`config.mk`:
```
export PLATFORM = ihp-sg13g2
export DESIGN_NAME = mem_arbiter
export DESIGN_NICKNAME = d
export VERILOG_FILES = /design/src/rtl/rv32i_defs.sv /design/src/rtl/rr_arb2.sv /design/src/rtl/mem_arbiter.sv
export SDC_FILE = /design/constraint.sdc
export NUM_CORES = 1
export LEC_CHECK = 0
export BUFFER_PORTS_ARGS = -buffer_cell sg13g2_buf_4
export CAP_MARGIN = 20
export CORE_ASPECT_RATIO = 1.1
export CORE_MARGIN = 20
export CORE_UTILIZATION = 30
export DETAILED_ROUTE_END_ITERATION = 8
export GPL_ROUTABILITY_DRIVEN = 0
export PLACE_DENSITY = 0.78
export SETUP_SLACK_MARGIN = 0.5
export SLEW_MARGIN = 5
export SYNTH_ARGS = -nofsm -noshare
export SYNTH_HDL_FRONTEND = slang
export SYNTH_SLANG_ARGS = --single-unit
```
`constraint.sdc`:
```
create_clock -name clk -period 1.12 [get_ports clk]
set_clock_uncertainty 0.05 [all_clocks]
set_input_delay 0.224 -clock clk [delete_from_list [all_inputs] [get_ports clk]]
set_output_delay 0.224 -clock clk [all_outputs]
set_load 0.01 [all_outputs]
```
`src/rtl/rv32i_defs.sv`:
```
// Shared definitions for the RV32I memory subsystem: widths, request bundle
// and arbitration policy encoding.
package rv32i_defs;

  localparam int ADDR_WIDTH = 10;
  localparam int WORD_WIDTH = 32;

  typedef struct packed {
    logic                  req;
    logic                  we;
    logic [ADDR_WIDTH-1:0] addr;
    logic [WORD_WIDTH-1:0] wdata;
  } mem_req_t;

  typedef enum logic {
    ARB_RR        = 1'b0,
    ARB_DATA_PRIO = 1'b1
  } arb_mode_e;

endpackage

```
`src/rtl/rr_arb2.sv`:
```
// Two-way grant between the data port and the fetch port, either round-robin
// on conflict or with fixed data-port priority.
module rr_arb2
  import rv32i_defs::*;
#(
  parameter arb_mode_e MODE = ARB_RR
) (
  input  logic clk,
  input  logic rst_n,
  input  logic req_dm,
  input  logic req_if,
  output logic gnt_dm,
  output logic gnt_if
);

  // 0 favours the data port on the next conflict, 1 favours fetch.
  logic ptr;

  always_comb begin
    gnt_dm = 1'b0;
    gnt_if = 1'b0;
    if (req_dm && req_if) begin
      if ((MODE == ARB_DATA_PRIO) || !ptr) gnt_dm = 1'b1;
      else                                 gnt_if = 1'b1;
    end else begin
      gnt_dm = req_dm;
      gnt_if = req_if;
    end
  end

  always_ff @(posedge clk or negedge rst_n) begin
    if (!rst_n)                ptr <= 1'b0;
    else if (req_dm && req_if) ptr <= gnt_dm;
  end

endmodule

```
`src/rtl/mem_arbiter.sv`:
```
// Shares one single-port synchronous memory between instruction fetch and the
// data port; read data returns one cycle after grant with an owner tag.
module mem_arbiter
  import rv32i_defs::*;
#(
  parameter int ADDR_WIDTH = rv32i_defs::ADDR_WIDTH,
  parameter int WORD_WIDTH = rv32i_defs::WORD_WIDTH,
  parameter int ARB_MODE   = 0,
  parameter int CNT_WIDTH  = 16
) (
  input  logic                  clk,
  input  logic                  rst_n,
  input  logic                  if_req,
  input  logic [ADDR_WIDTH-1:0] if_addr,
  output logic                  if_gnt,
  output logic                  if_rvalid,
  output logic [WORD_WIDTH-1:0] if_rdata,
  input  logic                  dm_req,
  input  logic                  dm_we,
  input  logic [ADDR_WIDTH-1:0] dm_addr,
  input  logic [WORD_WIDTH-1:0] dm_wdata,
  output logic                  dm_gnt,
  output logic                  dm_rvalid,
  output logic [WORD_WIDTH-1:0] dm_rdata,
  output logic                  mem_read,
  output logic                  mem_write,
  output logic [ADDR_WIDTH-1:0] mem_addr,
  output logic [WORD_WIDTH-1:0] mem_wdata,
  input  logic [WORD_WIDTH-1:0] mem_rdata,
  output logic [CNT_WIDTH-1:0]  stall_cnt
);

  localparam arb_mode_e MODE = (ARB_MODE == 1) ? ARB_DATA_PRIO : ARB_RR;

  logic own_if;
  logic own_dm;
  logic stall;

  rr_arb2 #(.MODE(MODE)) u_arb (
    .clk    (clk),
    .rst_n  (rst_n),
    .req_dm (dm_req),
    .req_if (if_req),
    .gnt_dm (dm_gnt),
    .gnt_if (if_gnt)
  );

  // Handshake: a request is taken on the edge where req and gnt are both high;
  // the requester holds req/addr/we/wdata stable until then.
  always_comb begin
    mem_read  = if_gnt | (dm_gnt & ~dm_we);
    mem_write = dm_gnt & dm_we;
    mem_addr  = if_gnt ? if_addr : dm_addr;
    mem_wdata = dm_wdata;
  end

  assign stall = (if_req & ~if_gnt) | (dm_req & ~dm_gnt);

  always_ff @(posedge clk or negedge rst_n) begin
    if (!rst_n) begin
      own_if    <= 1'b0;
      own_dm    <= 1'b0;
      stall_cnt <= '0;
    end else begin
      own_if <= if_gnt;
      own_dm <= dm_gnt & ~dm_we;
      if (stall && !(&stall_cnt))
        stall_cnt <= stall_cnt + {{(CNT_WIDTH-1){1'b0}}, 1'b1};
    end
  end

  assign if_rvalid = own_if;
  assign dm_rvalid = own_dm;
  assign if_rdata  = mem_rdata;
  assign dm_rdata  = mem_rdata;

endmodule

```
==> impl_summary.txt, run 1 <==
----------------------------------------------------
[Drt]
  DRC violation count after routing ... 0
  First DRT Iteration DRCs ... 86
  DR vias ... 1,269
  Via count normalized by instance count ... 5.69
  Routed Wire Length ... 6.74 mm
  Routed len/inst ... 30.2 um
  Count of antenna-violating nets left after detailed routing ... 0
  Drt pass-1 iters ... 4

[Setup path]
  Slowest stage delay, CP ... 0.19 ns
  Critical path startpoint category ... register
  Cell depth of the worst flop-to-flop path ... 5
  CP arrival ... 0.92 ns
  Largest fanout on the critical path ... 6
  FF-to-FF Start ... stall_cnt[0]
  Crit Path Class ... reg2out
  Worst reg2reg endpoint ... stall_cnt[9]
  Worst path most repeated cell ... sg13g2_buf_4
  Path length in cells of the critical path ... 4
  Critical path's top delay family ... buffers and inverters
  Critical path endpoint category ... primary output
  Series of cell instances along the critical path ... o21ai_1 -> buf_4 -> mux2_1 -> buf_4
  Critical path data required time ... 0.85 ns
  Count of buffering cells on the critical path with inverters included ... 2
  Crit path max-delay cell type ... sg13g2_dfrbpq_2
  Reg2reg setup slack ... 0 ns

[Floorplan]
  Die Area ... 17,100 sq um
  Tap Cells ... 0
  Core Area ... 7840 sq um
  Die width ... 127 um
  Number of placement rows ... 24
  Initial cell density of the core ... 0.316
  Floorplan die height ... 135 um
  Boundary pin count ... 217

[Clock tree]
  Clock slew seen by the registers of the worst setup and hold paths ... 0.04 ns
  Insertion delay of the later-clocked pin in the worst-skew pair ... 0.19 ns
  Number of CTS-inserted buffers ... 5
  Clk root buf ... sg13g2_buf_4
  TritonCTS clock tree ... built
  CTS max path bufs ... 2
  Number of clock sinks ... 19
  CTS Hold Bufs ... 0
  H-Tree Level Count ... 2

[Timing]
  Number of endpoints with negative hold slack in the final report ... 0
  Final Setup Violations ... 13
  Slew HR ... 0.906
  Number of max-slew violations in the final report ... 0
  Time the worst path needs with I/O delays and setup ... 1.19 ns
  Period utilisation layout ... 1.06
  Setup repair after global routing missed its margin ... true
  Worst Max-Slew Pin Slew ... 0.237 ns
  Setup TNS Final ... -0.719 ns
  FMAX ... 840 MHz
  Hold WS ... 0.126 ns
  Number of max-fanout violations in the final report ... 0
  Worst Setup Slack, final ... -0.0702 ns

[Power and ir drop]
  Worst vdd ir ... 7110 uV
  Static leakage ... 300 nW
  Post-layout power ... 2.53 mW
  Power density over cell area ... 667 nW/um^2

[Global route]
  Antenna violations before repair ... 0
  Pin count of the biggest net entering global routing ... 9
  Global route overflow ... 0
  Via count of the first global-routing pass ... 1,241
  Global-route wire length before repair ... 9.20 mm
  Global-route total usage across every layer ... 0.0500

[Layout]
  Number of filler cells placed in the layout ... 440
  Area growth, synth to finish ... 53.2%
  Multi-input gate area ... 891 sq um
  Fraction of layout cells with a size suffix above 1 ... 0.565
  Diode count ... 0
  Core utilization of the finished layout ... 0.483
  Layout Nets ... 313
  Storage cell area ... 956 sq um

[Place]
  Count of buffers inserted at the top-level ports ... 56
  Setup slack after placement ... -0.0925 ns
  DP Wirelength ... 4.72 mm

[Yosys]
  Most frequently used flop master after synthesis ... sg13g2_dfrbpq_1
  Net count after synthesis ... 281
  Number of distinct library cell variants in the gate-level netlist after synthesis ... 22
  Cell area after synthesis ... 2470 sq um
  Average cell area after synthesis ... 12.9 sq um
  Synth Instances ... 192
  Sequential element share of the synthesized area ... 0.376
  Yosys warnings ... 1
  FF+latch count, synth ... 19

[Run status]
  Outcome ... complete, but fails checks
  Failing checks ... negative setup slack

[Min path]
  Worst hold path class ... in2reg
  Worst hold path startpoint ... dm_we
  Hold Path End ... dm_rvalid
  Hold Crit Depth ... 2

[Flow run]
  Max_cap viols ... 0

----------------------------------------------------
==> per-layer routing <==
metal,vias up,routed length [um],track usage
Metal1,614,-,-
Metal2,575,4210,0.141
Metal3,80,2150,0.0596
Metal4,0,373,0.0118
Metal5,-,0,0
==> sequential cells by signal, indices dropped and copies added, names as in the netlist <==
| register | cells |
|---|---|
| dm_rvalid | 1 |
| if_rvalid | 1 |
| stall_cnt | 16 |
| u_arb.ptr | 1 |
==> cell type report <==
| class | instances | share of cell area |
|---|---|---|
| timing repair buffer | 122 | 0.478 |
| multi-input combinational | 70 | 0.235 |
| sequential | 19 | 0.252 |
| clock inverter | 1 | 0.00144 |
| clock buffer | 5 | 0.0192 |
| inverter | 6 | 0.0134 |
==> worst max-delay path by stage <==
stage | start | end | slack, ns
detailed placement | dm_req | stall_cnt[9] | -0.09
CTS | u_arb.ptr | mem_addr[1] | -0.10
global route | u_arb.ptr | mem_addr[9] | -0.14
global placement | dm_req | stall_cnt[14] | -0.09
finish | u_arb.ptr | mem_addr[5] | -0.07
floorplan | dm_req | stall_cnt[14] | 0.07
==> logic make-up (layout without fill, tap and decap cells) <==
| logic type | count (synthesis) | count (layout) | share of synthesized area |
|---|---|---|---|
| simple gates | 39 | 39 | 0.155 |
| xor+xnor | 7 | 7 | 0.0411 |
| compound gates | 13 | 13 | 0.0492 |
| buf+inv | 103 | 134 | 0.298 |
| mux | 11 | 11 | 0.0807 |
| flops | 19 | 19 | 0.376 |
==> layout by cell type, fill, tap and decap left out <==
cell type	Yosys	layout
sg13g2_a21o_1	1	1
sg13g2_a21oi_1	10	2
sg13g2_a21oi_2	0	8
sg13g2_and2_1	3	3
sg13g2_and3_1	1	1
sg13g2_and4_1	3	2
sg13g2_and4_2	0	1
sg13g2_buf_1	97	35
sg13g2_buf_2	0	9
sg13g2_buf_4	0	45
sg13g2_buf_8	0	38
sg13g2_dfrbpq_1	19	5
sg13g2_dfrbpq_2	0	14
sg13g2_inv_1	6	5
sg13g2_inv_4	0	1
sg13g2_inv_8	0	1
sg13g2_mux2_1	11	11
sg13g2_nand2_1	5	4
sg13g2_nand2_2	0	1
sg13g2_nand3_1	3	3
sg13g2_nand4_1	6	6
sg13g2_nor2_1	8	5
sg13g2_nor2_2	0	3
sg13g2_nor2b_1	2	1
sg13g2_nor2b_2	0	1
sg13g2_nor3_1	4	1
sg13g2_nor3_2	0	3
sg13g2_nor4_2	1	1
sg13g2_o21ai_1	2	2
sg13g2_or2_1	1	1
sg13g2_or3_1	1	1
sg13g2_or4_1	1	1
sg13g2_xnor2_1	4	4
sg13g2_xor2_1	3	3
==> cells in the mapped netlist, drive strengths merged, types with 3 or more instances <==
| cell type | number | area share |
|---|---|---|
| nand2 | 5 | 0.015 |
| nand3 | 3 | 0.011 |
| a21oi | 10 | 0.037 |
| mux2 | 11 | 0.081 |
| xnor2 | 4 | 0.023 |
| nor3 | 4 | 0.015 |
| buf | 97 | 0.28 |
| inv | 6 | 0.013 |
| and4 | 3 | 0.018 |
| dfrbpq | 19 | 0.38 |
| xor2 | 3 | 0.018 |
| nand4 | 6 | 0.026 |
| nor2 | 8 | 0.023 |
| and2 | 3 | 0.011 |
==> metrics by stage <==
stage / area (sq um) / instances
after floorplan: 2510 / 192
after global placement: 2830 / 179
after detailed placement: 2830 / 179
after CTS: 3430 / 205
after global routing: 3790 / 223
final: 3790 / 223
==> power by group <==
part	switching, mW	internal, mW	total [mW]
clock	0.146	0.166	0.313
sequential	0.0588	1.10	1.16
combinational	0.359	0.700	1.06
==> repair_timing <==
action,in CTS,in global routing
setup endpoints to repair,49,51
pin swaps,17,14
setup buffers,20,18
gates resized for setup,59,31
No activity file was read; power rests on OpenSTA's default activity.
==> run 2, diff against run 1 <==
--- a/config.mk
+++ b/config.mk
@@ -8,7 +8,7 @@
 export BUFFER_PORTS_ARGS = -buffer_cell sg13g2_buf_4
 export CAP_MARGIN = 20
 export CORE_ASPECT_RATIO = 1.1
-export CORE_MARGIN = 20
+export CORE_MARGIN = 17
 export CORE_UTILIZATION = 30
 export DETAILED_ROUTE_END_ITERATION = 8
 export GPL_ROUTABILITY_DRIVEN = 0
==> run 2 against run 1 <==
The flow still finishes with violations (negative setup slack). Sequential cell count unchanged. Clock-buffer cell count grew 1. Worst setup slack worse by 0.025 ns. Design area decreased by 0.91%. Worst hold slack got worse by 0.016 ns. Core utilization down 0.17 points. Sequential share of layout area is 0.18 points higher. Die area down 9.0%. Register-to-register slack got worse by 0.06 ns. Sequential power about the same. Critical path type unchanged. Highest routed layer is now Metal5.
==> impl_summary.txt, run 2 (synthesis gave the netlist of run 1 again) <==
----------------------------------------------------
[Setup path]
  Critical path startpoint category ... register
  Worst reg2reg endpoint ... stall_cnt[14]
  Cell depth of the worst flop-to-flop path ... 6
  Crit path max-delay cell type ... sg13g2_dfrbpq_2
  Critical path endpoint category ... primary output
  Crit Path Class ... reg2out
  Largest fanout on the critical path ... 5
  Slowest stage delay, CP ... 0.19 ns
  FF-to-FF Start ... stall_cnt[8]
  Critical path launch point ... u_arb.ptr
  CP arrival ... 0.94 ns
  Critical path data required time ... 0.85 ns
  Series of cell instances along the critical path ... o21ai_1 -> buf_2 -> mux2_1 -> buf_4
  Reg2reg setup slack ... -0.06 ns

[Layout]
  Diode count ... 0
  Max FFs per register ... 16
  Area growth, synth to finish ... 51.8%
  Fraction of layout cells with a size suffix above 1 ... 0.566
  Most common cell after layout, fill and taps aside ... sg13g2_buf_4
  Commonest non-fill, non-tap cells in the layout ... sg13g2_buf_4, sg13g2_buf_1, sg13g2_buf_8
  Layout Nets ... 317
  Register containing the most flip-flops in the final layout ... stall_cnt
  Multi-input gate area ... 902 sq um
  Core utilization of the finished layout ... 0.482
  Final Non-Filler Cells ... 228
  Final standard cell area without fillers ... 3750 sq um
  Storage cell area ... 954 sq um
  Number of filler cells placed in the layout ... 437

[Clock tree]
  CTS Hold Bufs ... 0
  Number of CTS-inserted buffers ... 5
  TritonCTS clock tree ... built
  Number of clock sinks ... 19
  H-Tree Level Count ... 2
  Clock slew seen by the registers of the worst setup and hold paths ... 0.04 ns
  Clk root buf ... sg13g2_buf_4
  CTS max path bufs ... 2
  Insertion delay of the later-clocked pin in the worst-skew pair ... 0.19 ns

[Global route]
  Global-route wire length before repair ... 8.92 mm
  Antenna violations before repair ... 0
  Global route overflow ... 0
  Via count of the first global-routing pass ... 1,262
  Pin count of the biggest net entering global routing ... 9
  Global-route total usage across every layer ... 0.0534

[Floorplan]
  Initial cell density of the core ... 0.317
  Number of placement rows ... 24
  Tap Cells ... 0
  Boundary pin count ... 217
  Core Area ... 7790 sq um
  Die width ... 121 um
  Floorplan die height ... 129 um
  Die Area ... 15,600 sq um

[Timing]
  Setup repair after global routing missed its margin ... true
  Final Setup Violations ... 17
  Number of max-fanout violations in the final report ... 0
  Time the worst path needs with I/O delays and setup ... 1.21 ns
  Hold WS ... 0.110 ns
  Worst Max-Slew Pin Slew ... 0.227 ns
  FMAX ... 823 MHz
  Worst Setup Slack, final ... -0.0949 ns
  Period utilisation layout ... 1.08
  Slew HR ... 0.909
  Number of endpoints with negative hold slack in the final report ... 0
  Number of max-slew violations in the final report ... 0

[Drt]
  Drt pass-1 iters ... 4
  DR vias ... 1,301
  Routed len/inst ... 29.4 um
  DRC violation count after routing ... 0
  Via count normalized by instance count ... 5.71
  First DRT Iteration DRCs ... 109
  Count of antenna-violating nets left after detailed routing ... 0
  Routed Wire Length ... 6.71 mm

[Place]
  DP Wirelength ... 4.45 mm
  Placement-stage cell area ... 2820 sq um
  Count of buffers inserted at the top-level ports ... 56
  Dpl cells ... 177

[Flow run]
  Max_cap viols ... 0

[Min path]
  Worst hold path startpoint ... dm_we
  Hold Path End ... dm_rvalid
  Hold Crit Depth ... 2
  Worst hold path class ... in2reg

[Run status]
  Outcome ... complete, but fails checks
  Failing checks ... negative setup slack

[Power and ir drop]
  Post-layout power ... 2.55 mW
  Worst vdd ir ... 4400 uV
  Power density over cell area ... 678 nW/um^2
  Static leakage ... 297 nW

----------------------------------------------------
-- run 2: worst max-delay path by stage --
stage / depth (start not counted) / to / slack (ns)
after floorplan: 4 / stall_cnt[14] / 0.07
after global placement: 5 / stall_cnt[14] / -0.06
after detailed placement: 5 / stall_cnt[14] / -0.09
after CTS: 4 / mem_addr[0] / -0.11
after global routing: 4 / mem_addr[3] / -0.16
final: 4 / mem_addr[0] / -0.09
-- run 2: through the flow --
| step | worst slack, ns | TNS (ns) |
|---|---|---|
| after detailed placement | -0.0902 | -0.944 |
| final | -0.0949 | -1.26 |
| after CTS | -0.105 | -1.02 |
| after global routing | -0.159 | -2.43 |
| after global placement | -0.0624 | -0.673 |
| after floorplan | 0.0684 | 0 |
-- run 2: layout make-up --
cell class              instances  area share
clock buffers                   6      0.0213
clock inverters                 1     0.00145
inverters                       6      0.0126
multi-input cells              70       0.240
flip-flops and latches         19       0.254
repair buffers                126       0.470
-- run 2: repair_timing --
item / 4_1_cts / 5_1_grt
resized for setup: 53 / 29
setup buffers: 28 / 16
setup endpoints to repair: 49 / 51
pin swaps: 16 / 13
-- run 2: report_power, final --
group          internal [mW]  switching (mW)  total, mW
sequential              1.10          0.0620       1.16
combinational          0.692           0.358       1.05
clock                  0.177           0.161      0.338
-- run 2: layer usage --
| layer | GRT usage | routed length (um) | up-vias |
|---|---|---|---|
| Metal1 | - | - | 623 |
| Metal2 | 0.150 | 4090 | 618 |
| Metal5 | 0 | 5 | - |
| Metal3 | 0.0644 | 2300 | 58 |
| Metal4 | 0.0114 | 312 | 2 |
-- run 2: worst max-delay path, delay by kind of cell (launching register included) --
family	cells	cell delay, ns
flip-flops	1	0.19
AO/OA/AOI/OAI	1	0.14
buffers and inverters	2	0.24
multiplexers	1	0.18
